**config.mk**
```make
export PLATFORM = asap7
export DESIGN_NAME = stego_seq_ctrl_flat
export DESIGN_NICKNAME = d
export VERILOG_FILES = /design/src/rtl/stego_seq_ctrl_if.sv /design/src/rtl/stego_seq_ctrl.sv /design/src/flat_wrapper.sv
export SDC_FILE = /design/constraint.sdc
export NUM_CORES = 1
export LEC_CHECK = 0
export BUFFER_PORTS_ARGS = -buffer_cell BUFx4_ASAP7_75t_R
export CORE_MARGIN = 1.5
export CORE_UTILIZATION = 60
export CORNER = TC
export CTS_CLUSTER_DIAMETER = 30
export DETAILED_ROUTE_END_ITERATION = 12
export PLACE_DENSITY = 0.95
export SYNTH_ARGS = -nofsm -noshare
export SYNTH_HDL_FRONTEND = slang
export SYNTH_SLANG_ARGS = --single-unit
```
**constraint.sdc**
```tcl
# times in ps, capacitances in fF
create_clock -name in_clk -period 890 [get_ports in_clk]
set_input_delay 44.5 -clock in_clk [delete_from_list [all_inputs] [get_ports in_clk]]
set_output_delay 44.5 -clock in_clk [all_outputs]
set_load 0.5 [all_outputs]
```
**src/rtl/stego_seq_ctrl_if.sv**
```systemverilog
// Handshake bundle for stego_seq_ctrl: message load, uart2sample input, bit_changer_seq link
// and sample2uart output. The controller uses the slave modport; its environment uses master.
interface stego_seq_ctrl_if #(
  parameter int BPS        = 16,
  parameter int FRAME_SIZE = 1,
  parameter int MSG_BITS   = 64
);
  localparam int FW = FRAME_SIZE * BPS;
  localparam int LW = $clog2(MSG_BITS + 1);

  logic                  in_msg_load;
  logic [MSG_BITS-1:0]   in_msg_data;
  logic [LW-1:0]         in_msg_len;
  logic                  in_sample_ready;
  logic [FW-1:0]         in_sample;
  logic                  out_bc_enable;
  logic [FW-1:0]         out_bc_frame;
  logic [FRAME_SIZE-1:0] out_bc_message;
  logic                  in_bc_ready;
  logic [FW-1:0]         in_bc_frame;
  logic [FW-1:0]         out_frame;
  logic                  out_ready;
  logic                  out_busy;
  logic                  out_done;
  logic                  out_overrun;
  logic                  out_timeout;
  logic                  out_load_rej;

  modport slave (
    input  in_msg_load, in_msg_data, in_msg_len, in_sample_ready, in_sample,
           in_bc_ready, in_bc_frame,
    output out_bc_enable, out_bc_frame, out_bc_message, out_frame, out_ready,
           out_busy, out_done, out_overrun, out_timeout, out_load_rej
  );

  modport master (
    output in_msg_load, in_msg_data, in_msg_len, in_sample_ready, in_sample,
           in_bc_ready, in_bc_frame,
    input  out_bc_enable, out_bc_frame, out_bc_message, out_frame, out_ready,
           out_busy, out_done, out_overrun, out_timeout, out_load_rej
  );
endinterface

```
**src/rtl/stego_seq_ctrl.sv**
```systemverilog
// Steganography sequencer: embeds a loaded message FRAME_SIZE bits per sample via bit_changer_seq.
// Optional macro STEGO_SEQ_CNT_EN adds out_sample_cnt / out_embed_cnt counters.
module stego_seq_ctrl #(
  parameter int BPS        = 16,
  parameter int FRAME_SIZE = 1,
  parameter int MSG_BITS   = 64,
  parameter int TIMEOUT    = 255
) (
  input  logic in_clk,
  input  logic in_rst,
  stego_seq_ctrl_if.slave bus
`ifdef STEGO_SEQ_CNT_EN
  ,
  output logic [15:0] out_sample_cnt,
  output logic [15:0] out_embed_cnt
`endif
);
  localparam int FW = FRAME_SIZE * BPS;
  localparam int LW = $clog2(MSG_BITS + 1);
  localparam int PW = $clog2(MSG_BITS + FRAME_SIZE + 1);

  typedef enum logic [1:0] {IDLE, ARMED, BUSY, DONE} state_e;

  function automatic logic [LW-1:0] sat_len(input logic [LW-1:0] len);
    if (len > LW'(MSG_BITS)) return LW'(MSG_BITS);
    return len;
  endfunction

  function automatic logic [MSG_BITS-1:0] msg_mask(input logic [MSG_BITS-1:0] data,
                                                   input logic [LW-1:0] len);
    logic [MSG_BITS-1:0] m;
    for (int i = 0; i < MSG_BITS; i++) m[i] = data[i] && (i < int'(len));
    return m;
  endfunction

  function automatic logic [FRAME_SIZE-1:0] msg_slice(input logic [MSG_BITS-1:0] msg,
                                                      input logic [PW-1:0] ptr);
    logic [MSG_BITS-1:0] sh;
    sh = msg >> ptr;
    return sh[FRAME_SIZE-1:0];
  endfunction

  state_e                state_q, state_d, st;
  logic [MSG_BITS-1:0]   msg_q, msg_d;
  logic [LW-1:0]         len_q, len_d;
  logic [PW-1:0]         ptr_q, ptr_d, ptr_sum;
  logic                  hold_vld_q, hold_vld_d;
  logic [FW-1:0]         hold_data_q, hold_data_d;
  logic [FW-1:0]         cur_q, cur_d;
  logic [15:0]           tmo_cnt_q, tmo_cnt_d;
  logic                  bc_en_q, bc_en_d;
  logic [FW-1:0]         bc_frame_q, bc_frame_d;
  logic [FRAME_SIZE-1:0] bc_msg_q, bc_msg_d;
  logic [FW-1:0]         frame_q, frame_d;
  logic                  ready_q, ready_d;
  logic                  done_q, done_d;
  logic                  overrun_q, overrun_d;
  logic                  timeout_q, timeout_d;
  logic                  load_rej_q, load_rej_d;
  logic                  src_vld, take;
  logic [FW-1:0]         src_data;

  always_comb begin
    state_d     = state_q;
    msg_d       = msg_q;
    len_d       = len_q;
    ptr_d       = ptr_q;
    ptr_sum     = ptr_q + PW'(FRAME_SIZE);
    hold_vld_d  = hold_vld_q;
    hold_data_d = hold_data_q;
    cur_d       = cur_q;
    tmo_cnt_d   = tmo_cnt_q;
    bc_en_d     = 1'b0;
    bc_frame_d  = bc_frame_q;
    bc_msg_d    = bc_msg_q;
    frame_d     = frame_q;
    ready_d     = 1'b0;
    done_d      = done_q;
    overrun_d   = overrun_q;
    timeout_d   = timeout_q;
    load_rej_d  = 1'b0;
    take        = 1'b0;
    st          = state_q;

    // A load lands before any sample of the same cycle, so that sample sees the new message.
    if (bus.in_msg_load) begin
      if (state_q == BUSY) begin
        load_rej_d = 1'b1;
      end else begin
        len_d   = sat_len(bus.in_msg_len);
        msg_d   = msg_mask(bus.in_msg_data, len_d);
        ptr_d   = '0;
        done_d  = 1'b0;
        st      = (len_d != '0) ? ARMED : IDLE;
        state_d = st;
      end
    end

    src_vld  = hold_vld_q || bus.in_sample_ready;
    src_data = hold_vld_q ? hold_data_q : bus.in_sample;

    case (st)
      IDLE, DONE: begin
        // Passthrough waits a cycle after a previous out_ready so pulses never touch.
        if (src_vld && !ready_q) begin
          frame_d = src_data;
          ready_d = 1'b1;
          take    = 1'b1;
        end
      end
      ARMED: begin
        if (src_vld) begin
          bc_en_d    = 1'b1;
          bc_frame_d = src_data;
          bc_msg_d   = msg_slice(msg_d, ptr_d);
          cur_d      = src_data;
          tmo_cnt_d  = '0;
          state_d    = BUSY;
          take       = 1'b1;
        end
      end
      BUSY: begin
        if (bus.in_bc_ready) begin
          frame_d = bus.in_bc_frame;
          ready_d = 1'b1;
          ptr_d   = ptr_sum;
          if (ptr_sum >= PW'(len_q)) begin
            state_d = DONE;
            done_d  = 1'b1;
          end else begin
            state_d = ARMED;
          end
        end else if (tmo_cnt_q == 16'(TIMEOUT - 1)) begin
          frame_d   = cur_q;
          ready_d   = 1'b1;
          timeout_d = 1'b1;
          state_d   = ARMED;
        end else begin
          tmo_cnt_d = tmo_cnt_q + 16'd1;
        end
      end
      default: ;
    endcase

    // Draining the hold register lets a coincident new sample refill it.
    if (take && hold_vld_q) begin
      hold_vld_d  = bus.in_sample_ready;
      hold_data_d = bus.in_sample;
    end else if (!take && bus.in_sample_ready) begin
      if (hold_vld_q) begin
        overrun_d = 1'b1;
      end else begin
        hold_vld_d  = 1'b1;
        hold_data_d = bus.in_sample;
      end
    end
  end

  always_ff @(posedge in_clk) begin
    if (in_rst) begin
      state_q    <= IDLE;
      ptr_q      <= '0;
      hold_vld_q <= 1'b0;
      tmo_cnt_q  <= '0;
      bc_en_q    <= 1'b0;
      bc_frame_q <= '0;
      bc_msg_q   <= '0;
      frame_q    <= '0;
      ready_q    <= 1'b0;
      done_q     <= 1'b0;
      overrun_q  <= 1'b0;
      timeout_q  <= 1'b0;
      load_rej_q <= 1'b0;
    end else begin
      state_q    <= state_d;
      ptr_q      <= ptr_d;
      hold_vld_q <= hold_vld_d;
      tmo_cnt_q  <= tmo_cnt_d;
      bc_en_q    <= bc_en_d;
      bc_frame_q <= bc_frame_d;
      bc_msg_q   <= bc_msg_d;
      frame_q    <= frame_d;
      ready_q    <= ready_d;
      done_q     <= done_d;
      overrun_q  <= overrun_d;
      timeout_q  <= timeout_d;
      load_rej_q <= load_rej_d;
    end
  end

  always_ff @(posedge in_clk) begin
    msg_q       <= msg_d;
    len_q       <= len_d;
    hold_data_q <= hold_data_d;
    cur_q       <= cur_d;
  end

`ifdef STEGO_SEQ_CNT_EN
  logic [15:0] sample_cnt_q, sample_cnt_d, embed_cnt_q, embed_cnt_d;

  always_comb begin
    sample_cnt_d = ((bus.in_msg_load && state_q != BUSY) ? 16'd0 : sample_cnt_q)
                   + {15'd0, ready_d};
    embed_cnt_d  = embed_cnt_q + {15'd0, (state_q == BUSY) && bus.in_bc_ready};
  end

  always_ff @(posedge in_clk) begin
    if (in_rst) begin
      sample_cnt_q <= '0;
      embed_cnt_q  <= '0;
    end else begin
      sample_cnt_q <= sample_cnt_d;
      embed_cnt_q  <= embed_cnt_d;
    end
  end

  assign out_sample_cnt = sample_cnt_q;
  assign out_embed_cnt  = embed_cnt_q;
`endif

  assign bus.out_bc_enable  = bc_en_q;
  assign bus.out_bc_frame   = bc_frame_q;
  assign bus.out_bc_message = bc_msg_q;
  assign bus.out_frame      = frame_q;
  assign bus.out_ready      = ready_q;
  assign bus.out_busy       = (state_q == ARMED) || (state_q == BUSY);
  assign bus.out_done       = done_q;
  assign bus.out_overrun    = overrun_q;
  assign bus.out_timeout    = timeout_q;
  assign bus.out_load_rej   = load_rej_q;
endmodule

```
**src/flat_wrapper.sv**
```systemverilog
// flat-port wrapper written by rule: the top's interface ports become plain ports
module stego_seq_ctrl_flat 
#(
  parameter int BPS        = 16,
  parameter int FRAME_SIZE = 1,
  parameter int MSG_BITS   = 64,
  parameter int TIMEOUT    = 255
)
  (in_clk, in_rst, bus_in_msg_load, bus_in_msg_data, bus_in_msg_len, bus_in_sample_ready, bus_in_sample, bus_in_bc_ready, bus_in_bc_frame, bus_out_bc_enable, bus_out_bc_frame, bus_out_bc_message, bus_out_frame, bus_out_ready, bus_out_busy, bus_out_done, bus_out_overrun, bus_out_timeout, bus_out_load_rej);
  stego_seq_ctrl_if #(.BPS(BPS), .FRAME_SIZE(FRAME_SIZE), .MSG_BITS(MSG_BITS)) bus_i ();
  input  logic in_clk;
  input  logic in_rst;
  input wire logic [$bits(bus_i.in_msg_load)-1:0] bus_in_msg_load;
  input wire logic [$bits(bus_i.in_msg_data)-1:0] bus_in_msg_data;
  input wire logic [$bits(bus_i.in_msg_len)-1:0] bus_in_msg_len;
  input wire logic [$bits(bus_i.in_sample_ready)-1:0] bus_in_sample_ready;
  input wire logic [$bits(bus_i.in_sample)-1:0] bus_in_sample;
  input wire logic [$bits(bus_i.in_bc_ready)-1:0] bus_in_bc_ready;
  input wire logic [$bits(bus_i.in_bc_frame)-1:0] bus_in_bc_frame;
  output wire logic [$bits(bus_i.out_bc_enable)-1:0] bus_out_bc_enable;
  output wire logic [$bits(bus_i.out_bc_frame)-1:0] bus_out_bc_frame;
  output wire logic [$bits(bus_i.out_bc_message)-1:0] bus_out_bc_message;
  output wire logic [$bits(bus_i.out_frame)-1:0] bus_out_frame;
  output wire logic [$bits(bus_i.out_ready)-1:0] bus_out_ready;
  output wire logic [$bits(bus_i.out_busy)-1:0] bus_out_busy;
  output wire logic [$bits(bus_i.out_done)-1:0] bus_out_done;
  output wire logic [$bits(bus_i.out_overrun)-1:0] bus_out_overrun;
  output wire logic [$bits(bus_i.out_timeout)-1:0] bus_out_timeout;
  output wire logic [$bits(bus_i.out_load_rej)-1:0] bus_out_load_rej;
  assign bus_i.in_msg_load = bus_in_msg_load;
  assign bus_i.in_msg_data = bus_in_msg_data;
  assign bus_i.in_msg_len = bus_in_msg_len;
  assign bus_i.in_sample_ready = bus_in_sample_ready;
  assign bus_i.in_sample = bus_in_sample;
  assign bus_i.in_bc_ready = bus_in_bc_ready;
  assign bus_i.in_bc_frame = bus_in_bc_frame;
  assign bus_out_bc_enable = bus_i.out_bc_enable;
  assign bus_out_bc_frame = bus_i.out_bc_frame;
  assign bus_out_bc_message = bus_i.out_bc_message;
  assign bus_out_frame = bus_i.out_frame;
  assign bus_out_ready = bus_i.out_ready;
  assign bus_out_busy = bus_i.out_busy;
  assign bus_out_done = bus_i.out_done;
  assign bus_out_overrun = bus_i.out_overrun;
  assign bus_out_timeout = bus_i.out_timeout;
  assign bus_out_load_rej = bus_i.out_load_rej;
  stego_seq_ctrl #(.BPS(BPS), .FRAME_SIZE(FRAME_SIZE), .MSG_BITS(MSG_BITS), .TIMEOUT(TIMEOUT)) u_core (.in_clk(in_clk), .in_rst(in_rst), .bus(bus_i));
endmodule
```
==> reports/qor.yml, run 1 <==
routing:
  drt_iter0_markers: 384
  drc: 0
  first_pass_iters: 4
  avgViaCountPerCell: 8.03
  drt-m2-wl_um: 995
  wl_um: 3050
  vias: 10200
  antenna_left: 0
  wl_m4_um: 422
  top_layer: "M5"
  wl_m3_um: 1490
  wl_per_cell_um: 2.40
timing:
  tightest_slew_ps: 250
  totalNegativeSetupSlack_ps: 0
  maxSlewViolCount: 0
  rsz0062_at_grt: "no"
  period_minus_slack_ps: 548
  clock_skew_ps: 7.36
  setup_viol: 0
  slew_headroom_pct: 21.9
  whs_ps: 2.72
  final_hold_viol_count: 0
  fin_ws_ps: 342
  fmax_mhz: 1830
  fin_crit_sh_pct: 61.5
floorplanning:
  die_w_um: 17.5
  rows: 53
  die_y_um: 17.5
  die-area_um2: 305
  core_area_um2: 206
  initial_core_util_pct: 60.9
  pin_count: 148
place:
  place_area_um2: 138
  gp_congestion: 0.588
  place_ws_ps: 346
  io_buffers: 147
  dp_cells: 1182
  hpwl_um: 2110
power:
  p_leak_nw: 135
  cellPowerDensity_nw_per_um2: 4490
  ir_worst_vdd_mv: 1.82
  p_total_mw: 0.668
worst_hold_path:
  whs_path_depth: 3
  hp-class: "in2reg"
run:
  maxCapViolations: 0
global_route:
  grt_pass1_wl_um: 4660
  grt.total_usage_pct: 11.9
  grt_max_degree: 59
  grt_pass1_vias: 9150
  grt_overflow: 0
worst_setup_path:
  cp.depth: 8
  path_buf_inv: 1
  path_cells: "INVx2 -> OA21x2 -> AO21x1 -> AO33x2 -> OR3x2 -> OR5x1 -> XOR2x2 -> AND2x4"
  crit_family: "compound AO/OA/AOI/OAI gates"
  crit_path_max_incr_delay_ps: 101
  crit_slowest_cell: "OA21x2"
  crit_required_ps: 963
  cp.arrival_ps: 621
  crit_path_start_kind: "register"
  worstRegToRegCells: 8
  crit_path_max_fanout: 58
  worstSetupEndpointType: "register"
  path_class: "reg2reg"
clock_network:
  cts_made_buffers: 17
  cts_sinks: 168
  cts_tree: "done"
  cts_max_level: 4
  cts_buffer_depth: 2
  cts_root_buffer: "BUFx4"
  path_clk_slew_ps: 18
  clkLatencyLatePin_ps: 88
  post_cts_resized: 0
synth:
  postSynth.asyncResetShare_pct: 0
  yosysMostFrequentCell: "DFFHQNx1"
  yosys.area.top_type_share_pct: 39.0
  ys_top_cells_by_area: "DFFHQNx1 39%, AO21x1 7.2%, OA211x2 5.6%"
  ys_ff_latch: 168
  synth.net_count: 1113
  synth.distinct_cells: 40
  synthCells: 1005
  yosys.area.top_type: "DFFHQNx1"
  synth_ff_type: "DFFHQNx1"
  yosysWarningCount: 1
  avgSynthCellArea_um2: 0.125
  synthTopCellsByCount: "168 x DFFHQNx1, 121 x INVx1, 103 x AO21x1, 76 x BUFx2, 60 x OA211x2"
  syn_area_um2: 126
  ys_seq_area_share_pct: 39.0
final_layout:
  final_area_um2: 149
  syn_to_final_growth_pct: 18.4
  drive_above_1_share_pct: 38.2
  post-route-util_pct: 72.1
  n_antenna_cell: 0
  finalNetCount: 1260
  layout.cells.non_filler: 1271
outcome:
  status: "completed"
[logic make-up (layout without fill, tap and decap cells)]
kind of cell | count (synthesis) | count (layout) | share of synthesized area (%)
AO/OA/AOI/OAI | 328 | 328 | 29.4
AND/OR/NAND/NOR | 297 | 297 | 21.2
buffers and inverters | 202 | 362 | 9.07
adder cells (fa/ha/maj) | 1 | 1 | 0.104
flip-flops | 168 | 168 | 39.0
XOR/XNOR | 9 | 9 | 1.15
[power breakdown]
group / internal, mW / switching (mW)
Clock: 0.138 / 0.0917
Sequential: 0.278 / 0.0228
Combinational: 0.0741 / 0.0640
[area by class of cell]
cell class | count | area [um2]
Clock buffer | 25 | 5.63
Multi-Input combinational cell | 635 | 65.2
Inverter | 123 | 5.41
Clock inverter | 7 | 0.919
Tap cell | 106 | 3.09
Timing Repair Buffer | 207 | 19.4
Fill cell | 843 | 57.6
Sequential cell | 168 | 49.0
[repair_timing]
item | 4_1_cts | 5_1_grt
hold buffers | 55 | 2
hold endpoints to repair | 55 | 2
setup buffers | 0 | 0
[per-layer routing]
metal | vias to the layer above | track usage, %
M2 | 5312 | 26.0
M7 | - | 0
M6 | 0 | 0
M1 | 3802 | -
M3 | 946 | 24.5
M4 | 145 | 3.39
M5 | 0 | 3.71
[worst min-delay path, delay by kind of cell]
kind                   cells  cell delay, ps
AOI/OAI and AO/OA          1              19
buffers and inverters      2              39
[path summary, 6_finish.rpt]
kind,startpoint,endpoint,slack (ps)
max,u_core.state_q[0]$_SDFF_PP0_,u_core.tmo_cnt_q[10]$_SDFFE_PP0P_,342
min,bus_in_msg_data[7],u_core.msg_q[7]$_DFF_P_,3
max reg2reg,u_core.state_q[0]$_SDFF_PP0_,u_core.tmo_cnt_q[10]$_SDFFE_PP0P_,342
min reg2reg,u_core.cur_q[4]$_DFFE_PP_,u_core.cur_q[4]$_DFFE_PP_,53
[state kept, by name, indices dropped and copies added (netlist names)]
| name | flops |
|---|---|
| u_core.bus.out_frame | 16 |
| u_core.bus.out_timeout | 1 |
| u_core.ptr_q | 7 |
| u_core.bus.out_bc_frame | 16 |
| u_core.hold_vld_q | 1 |
| u_core.bus.out_ready | 1 |
| u_core.tmo_cnt_q | 16 |
| u_core.bus.out_done | 1 |
| u_core.bus.out_bc_message | 1 |
| u_core.bus.out_bc_enable | 1 |
| u_core.hold_data_q | 16 |
| u_core.bus.out_load_rej | 1 |
| u_core.state_q | 2 |
| u_core.len_q | 7 |
| u_core.cur_q | 16 |
| u_core.msg_q | 64 |
| u_core.bus.out_overrun | 1 |
[cell usage in the layout, fill, tap and decap left out, types with 3 or more instances in the layout]
cell type / n
DFFHQNx1: 168
BUFx4: 148
INVx1: 121
AO21x1: 102
OA211x2: 60
BUFx2: 58
NAND2x1: 52
NOR2x1: 45
AND3x1: 45
OA21x2: 43
OR2x2: 43
OR3x1: 42
AND2x2: 34
AO32x1: 33
AOI21x1: 24
AOI211x1: 22
BUFx10: 17
OAI21x1: 15
OR4x1: 14
AND4x1: 10
AO22x1: 8
XOR2x2: 8
AO221x1: 8
OR5x1: 6
BUFx24: 4
INVx5: 3
BUFx3: 3
No activity file was read; power rests on OpenSTA's default activity.
==> run 2, diff against run 1 <==
--- a/config.mk
+++ b/config.mk
@@ -7,11 +7,11 @@
 export LEC_CHECK = 0
 export BUFFER_PORTS_ARGS = -buffer_cell BUFx4_ASAP7_75t_R
 export CORE_MARGIN = 1.5
-export CORE_UTILIZATION = 60
+export CORE_UTILIZATION = 58
 export CORNER = TC
 export CTS_CLUSTER_DIAMETER = 30
 export DETAILED_ROUTE_END_ITERATION = 12
-export PLACE_DENSITY = 0.95
+export PLACE_DENSITY = 0.92
 export SYNTH_ARGS = -nofsm -noshare
 export SYNTH_HDL_FRONTEND = slang
 export SYNTH_SLANG_ARGS = --single-unit
==> constraint.sdc (replaced) <==
# times in ps, capacitances in fF
create_clock -name in_clk -period 560 [get_ports in_clk]
set_input_delay 28 -clock in_clk [delete_from_list [all_inputs] [get_ports in_clk]]
set_output_delay 28 -clock in_clk [all_outputs]
set_load 0.5 [all_outputs]
==> reports/qor.yml, run 2 (synthesis results as in run 1) <==
clock_network:
  cts_made_buffers: 17  # unchanged
  cts_sinks: 168  # unchanged
  clkLatencyLatePin_ps: 87  # -2 ps
  cts_tree: "done"
  cts_max_level: 4  # unchanged
  path_clk_slew_ps: 19  # about the same
  cts_root_buffer: "BUFx4"
  cts_buffer_depth: 2  # unchanged
worst_setup_path:
  crit_path_max_fanout: 42  # -28%
  crit_family: "compound AO/OA/AOI/OAI gates"
  worstRegToRegCells: 9  # +1
  crit_top_cell: "AO32x1"
  crit_slowest_cell: "DFFHQNx1"
  path_class: "reg2reg"
  crit_required_ps: 638  # -325 ps
  worstSetupEndpointType: "register"
  cp.depth: 9  # +1
  path_cells: "INVx2 -> AO21x2 -> BUFx3 -> AO32x1 -> OR2x2 -> AO32x1 -> AO221x1 -> AO221x1 -> AO32x1"
  path_buf_inv: 2  # +1
  crit_path_start_kind: "register"
  crit_path_max_incr_delay_ps: 81  # -20 ps
  cp.arrival_ps: 549  # -72 ps
power:
  switching_share_pct: 28.8  # +2.1 points
  intPower_mw: 0.745  # +52%
  p_total_mw: 1.05  # +57%
  cellPowerDensity_nw_per_um2: 6720  # +49%
  p_leak_nw: 140  # +4.0%
  pwr-share-seq_pct: 45.5  # +0.5 points
  ir_worst_vdd_mv: 2.98  # +64%
  p_comb_share_pct: 22.5  # +1.8 points
  p_sw_mw: 0.301  # +69%
  pwr-share-clk_pct: 32.0  # -2.4 points
global_route:
  grt_overflow: 0  # unchanged
  grt_pass1_vias: 9819  # +7.3%
  grt.total_usage_pct: 12.1  # +0.22 points
  grt_pass1_wl_um: 5000  # +7.1%
  grt_max_degree: 49  # -17%
routing:
  avgViaCountPerCell: 7.85  # -2.2%
  first_pass_iters: 4  # unchanged
  drt-m2-wl_um: 1020  # +2.6%
  drt_iter0_markers: 337  # -12%
  drc: 0  # unchanged
  wl_m3_um: 1550  # +4.6%
  vias: 10700  # +4.8%
  antenna_left: 0  # unchanged
  top_layer: "M7"
  wl_um: 3250  # +6.4%
  wl_per_cell_um: 2.38  # -0.72%
  wl_m4_um: 482  # +14%
place:
  io_buffers: 147  # unchanged
  gp_congestion: 0.607  # +3.3%
  dp_cells: 1190  # +0.68%
  hpwl_um: 2120  # +0.71%
floorplanning:
  pin_count: 148  # unchanged
  initial_core_util_pct: 58.6  # -2.2 points
  rows: 54  # +1.9%
  die-area_um2: 314  # +2.8%
  die_y_um: 17.7  # +1.4%
  die_w_um: 17.7  # +1.4%
  core_area_um2: 214  # +3.8%
timing:
  final_hold_viol_count: 0  # unchanged
  period_minus_slack_ps: 470  # -77.4 ps
  setup_viol: 0  # unchanged
  totalNegativeSetupSlack_ps: 0  # unchanged
  clock_skew_ps: 5.84  # -1.52 ps
  fmax_mhz: 2130  # +16%
  slew_headroom_pct: 31.5  # +9.6 points
  fin_crit_sh_pct: 84.0  # +22 points
  rsz0062_at_grt: "no"
  maxSlewViolCount: 0  # unchanged
  tightest_slew_ps: 219  # -30.8 ps
final_layout:
  post-route-util_pct: 72.7  # +0.64 points
  finalNetCount: 1349  # +7.1%
  layout.cells.non_filler: 1362  # +7.2%
  final_common_cell: "DFFHQNx1"
  largest_reg_flops: 64  # unchanged
  top_register: "u_core.msg_q"
  final_cell_mix: "168 x DFFHQNx1, 148 x BUFx4, 140 x BUFx2"
  drive_above_1_share_pct: 42.6  # +4.4 points
  syn_to_final_growth_pct: 24.0
  n_antenna_cell: 0  # unchanged
outcome:
  status: "completed"
worst_hold_path:
  whs_path_depth: 3  # unchanged
  hp-class: "in2reg"
run:
  maxCapViolations: 0  # unchanged
## run 2: changes by cell type in the layout (fill, tap and decap cells not counted)
cell,before,now
BUFx2,58,140
BUFx3,3,9
INVx5,3,0
BUFx24,4,2
BUFx4f,2,0
CKINVDCx5p33,1,3
CKINVDCx6p67,0,2
INVx3,2,4
INVx6,0,2
BUFx10,17,16
CKINVDCx10,0,1
## run 2: worst paths after layout
check / slack (ps) / startpoint / to
worst max-delay path: 90 / u_core.state_q[1]$_SDFF_PP0_ / u_core.bus.out_bc_message$_SDFFE_PP0P_
worst min-delay path: 4 / in_rst / u_core.ptr_q[6]$_SDFF_PP0_
worst max register to register: 90 / u_core.state_q[1]$_SDFF_PP0_ / u_core.bus.out_bc_message$_SDFFE_PP0P_
worst min register to register: 52 / u_core.cur_q[15]$_DFFE_PP_ / u_core.cur_q[15]$_DFFE_PP_
## run 2: power by group through the flow
stage,Combinational [mW],Clock [mW],Sequential [mW]
floorplan,0.168,0,0.482
CTS,0.229,0.334,0.475
global route,0.244,0.345,0.478
finish,0.235,0.335,0.475
detailed placement,0.210,0,0.487
global placement,0.207,0,0.486
## run 2: final cells by class
| type | instances | area [um2] |
|---|---|---|
| repair buffers | 296 | 26.0 |
| flip-flops and latches | 168 | 49.0 |
| clock buffers | 19 | 4.24 |
| fillers | 841 | 58.5 |
| well taps | 108 | 3.15 |
| clock inverters | 13 | 2.68 |
| multi-input cells | 635 | 65.2 |
| inverters | 123 | 5.41 |
## run 2: metal layers
layer | GRT usage, % | vias up
M1 | - | 3980
M2 | 26.5 | 5438
M3 | 24.3 | 1081
M4 | 3.69 | 190
M5 | 4.46 | 4
M6 | 0 | 2
M7 | 0.0713 | -
## run 2: worst min-delay path: cells and delay by family
kind / cells / cell delay (ps)
AOI/OAI and AO/OA: 1 / 15
buffers and inverters: 2 / 56
## run 2: repair_timing
item	4_1_cts	5_1_grt
endpoints found under the setup margin	0	0
resized for setup	0	0
setup buffers	0	0
hold endpoints to repair	106	7
hold buffers	133	7
## run 2: per-stage QoR
step,worst slack (ps),hold WS (ps),area (um2)
finish,89.8,3.66,156
global route,79.7,0.128,156
CTS,101,0.720,155
detailed placement,98.0,52.6,139
global placement,104,52.0,139
floorplan,159,35.1,126
==> run 3, diff against run 2 <==
==> constraint.sdc (replaced) <==
# times in ps, capacitances in fF
create_clock -name in_clk -period 440 [get_ports in_clk]
set_input_delay 22 -clock in_clk [delete_from_list [all_inputs] [get_ports in_clk]]
set_output_delay 22 -clock in_clk [all_outputs]
set_load 0.5 [all_outputs]
==> reports/qor.yml, run 3 (synthesis results as in run 1) <==
outcome:
  status: "completed"
power:
  cellPowerDensity_nw_per_um2: 8670  # +29%
  ir_worst_vdd_mv: 3.28  # +10%
  p_leak_nw: 146  # +3.8%
place:
  io_buffers: 147  # unchanged
  hpwl_um: 2190  # +3.2%
  place_ws_ps: 40.2  # -57.8 ps
  gp_congestion: 0.603  # -0.68%
worst_hold_path:
  hp-start: "bus_in_msg_data[11]"
  whs_path_depth: 4  # +1
  holdPathEnd: "u_core.msg_q[11]$_DFF_P_"
  hp-class: "in2reg"
routing:
  wl_per_cell_um: 2.43  # +1.9%
  avgViaCountPerCell: 7.86  # about the same
  wl_um: 3420  # +5.5%
  vias: 11100  # +3.5%
  wl_m3_um: 1670  # +7.7%
  antenna_left: 0  # unchanged
  drt_iter0_markers: 385  # +14%
  first_pass_iters: 4  # unchanged
  drc: 0  # unchanged
  wl_m4_um: 509  # +5.6%
  drt-m2-wl_um: 1050  # +3.1%
floorplanning:
  rows: 54  # unchanged
  die_w_um: 17.7  # unchanged
  die_y_um: 17.7  # unchanged
  core_area_um2: 214  # unchanged
  initial_core_util_pct: 58.6  # unchanged
  die-area_um2: 314  # unchanged
  pin_count: 148  # unchanged
global_route:
  grt_max_degree: 51  # +4.1%
  grt_overflow: 0  # unchanged
  grt.total_usage_pct: 12.5  # +0.45 points
  grt_pass1_wl_um: 5160  # +3.2%
  grt_pass1_vias: 10100  # +3.2%
timing:
  final_hold_viol_count: 0  # unchanged
  rsz0062_at_grt: "no"
  clock_skew_ps: 6.04  # +0.201 ps
  maxSlewViolCount: 0  # unchanged
  setup_viol: 0  # unchanged
  fin_ws_ps: 36.9  # -52.9 ps
  slew_headroom_pct: 34.5  # +3.0 points
  fmax_mhz: 2480  # +17%
  fin_crit_sh_pct: 91.6  # +7.7 points
  totalNegativeSetupSlack_ps: 0  # unchanged
  tightest_slew_ps: 210  # -9.63 ps
  period_minus_slack_ps: 403  # -67.1 ps
clock_network:
  cts_tree: "done"
  post_cts_resized: 0  # unchanged
  cts_max_level: 4  # unchanged
  path_clk_slew_ps: 17  # -2 ps
  cts_made_buffers: 17  # unchanged
  clkLatencyLatePin_ps: 87  # about the same
  cts_buffer_depth: 2  # unchanged
  cts_sinks: 168  # unchanged
  cts_root_buffer: "BUFx4"
worst_setup_path:
  r2r_setup_slack_ps: 37  # -53 ps
  worstSetupEndpointType: "register"
  path_class: "reg2reg"
  reg2reg_to: "u_core.bus.out_bc_message$_SDFFE_PP0P_"
  crit_path_start_kind: "register"
  worstRegToRegCells: 9  # unchanged
  r2r-start: "u_core.state_q[0]$_SDFF_PP0_"
  crit_path_max_fanout: 30  # -29%
  crit_required_ps: 518  # -120 ps
  cp.arrival_ps: 481  # -67 ps
final_layout:
  final_cell_mix: "176 x BUFx2, 168 x DFFHQNx1, 148 x BUFx4"
  final_common_cell: "BUFx2"
  drive_above_1_share_pct: 44.7  # +2.1 points
  n_fill_cell: 827  # -1.7%
  finalNetCount: 1397  # +3.6%
  multi_input_area_um2: 65.2  # unchanged
  n_antenna_cell: 0  # unchanged
  regArea_um2: 49.0  # unchanged
  top_register: "u_core.msg_q"
  syn_to_final_growth_pct: 26.5
  largest_reg_flops: 64  # unchanged
run:
  maxCapViolations: 0  # unchanged
run 3: cell types whose count changed in the layout (fill, tap and decap cells not counted), sizes merged:
cell,previous run,this run
BUF,315,368
CKINVDC,6,1
INV,130,129
run 3: where the power goes:
| part | internal (mW) | switching, mW | leakage, nW |
|---|---|---|---|
| clock network | 0.259 | 0.188 | 8.88 |
| logic | 0.179 | 0.146 | 98.6 |
| registers | 0.561 | 0.0444 | 38.0 |
run 3: how the worst max path moves through the flow:
stage	from	endpoint	depth (start not counted)
final	u_core.state_q[0]$_SDFF_PP0_	u_core.bus.out_bc_message$_SDFFE_PP0P_	9
after floorplan	u_core.state_q[0]$_SDFF_PP0_	u_core.tmo_cnt_q[10]$_SDFFE_PP0P_	10
after detailed placement	bus_in_msg_len[6]	u_core.bus.out_frame[14]$_SDFFE_PP0P_	9
after CTS	u_core.state_q[0]$_SDFF_PP0_	u_core.bus.out_bc_message$_SDFFE_PP0P_	9
after global placement	bus_in_msg_len[6]	u_core.bus.out_frame[0]$_SDFFE_PP0P_	9
after global routing	u_core.state_q[0]$_SDFF_PP0_	u_core.bus.out_bc_message$_SDFFE_PP0P_	9
run 3: critical path: stages, from the launching register on:
cell and delay [ps]:
DFFHQNx1 57, BUFx3 33, AO21x2 61, BUFx6f 45
AND2x2 37, OR2x2 27, AO32x1 29, AO221x1 32
AO221x1 33, AO32x1 32
run 3: cell type report:
type / count / share of cell area, %
clock buffers: 24 / 3.30
inverters: 123 / 3.41
well taps: 108 / 1.98
repair buffers: 344 / 18.8
clock inverters: 7 / 0.615
multi-input cells: 635 / 41.1
flip-flops and latches: 168 / 30.8
run 3: timing repair:
| item | CTS | global route |
|---|---|---|
| hold endpoints to repair | 112 | 16 |
| setup buffers | 0 | 0 |
| hold buffers | 160 | 16 |
run 3: per-layer routing:
layer / vias to the layer above / share of wire, % / GRT usage (%)
M7: - / 0 / 0
M6: 0 / 0 / 0
M5: 0 / 5.5 / 4.59
M4: 211 / 15 / 3.85
M3: 1193 / 49 / 25.5
M2: 5594 / 31 / 27.2
M1: 4075 / - / -
run 3: stage by stage:
step	instance area, um2	std cells	power, mW	utilization [%]	hold WS [ps]
after floorplan	126	1005	0.827	-	29.1
after global placement	140	1202	0.886	65.3	52.1
after detailed placement	140	1202	0.891	65.3	52.6
after CTS	158	1393	1.36	73.6	0.0212
after global routing	159	1409	1.40	74.2	0.0220
final	159	1409	1.38	74.2	1.83
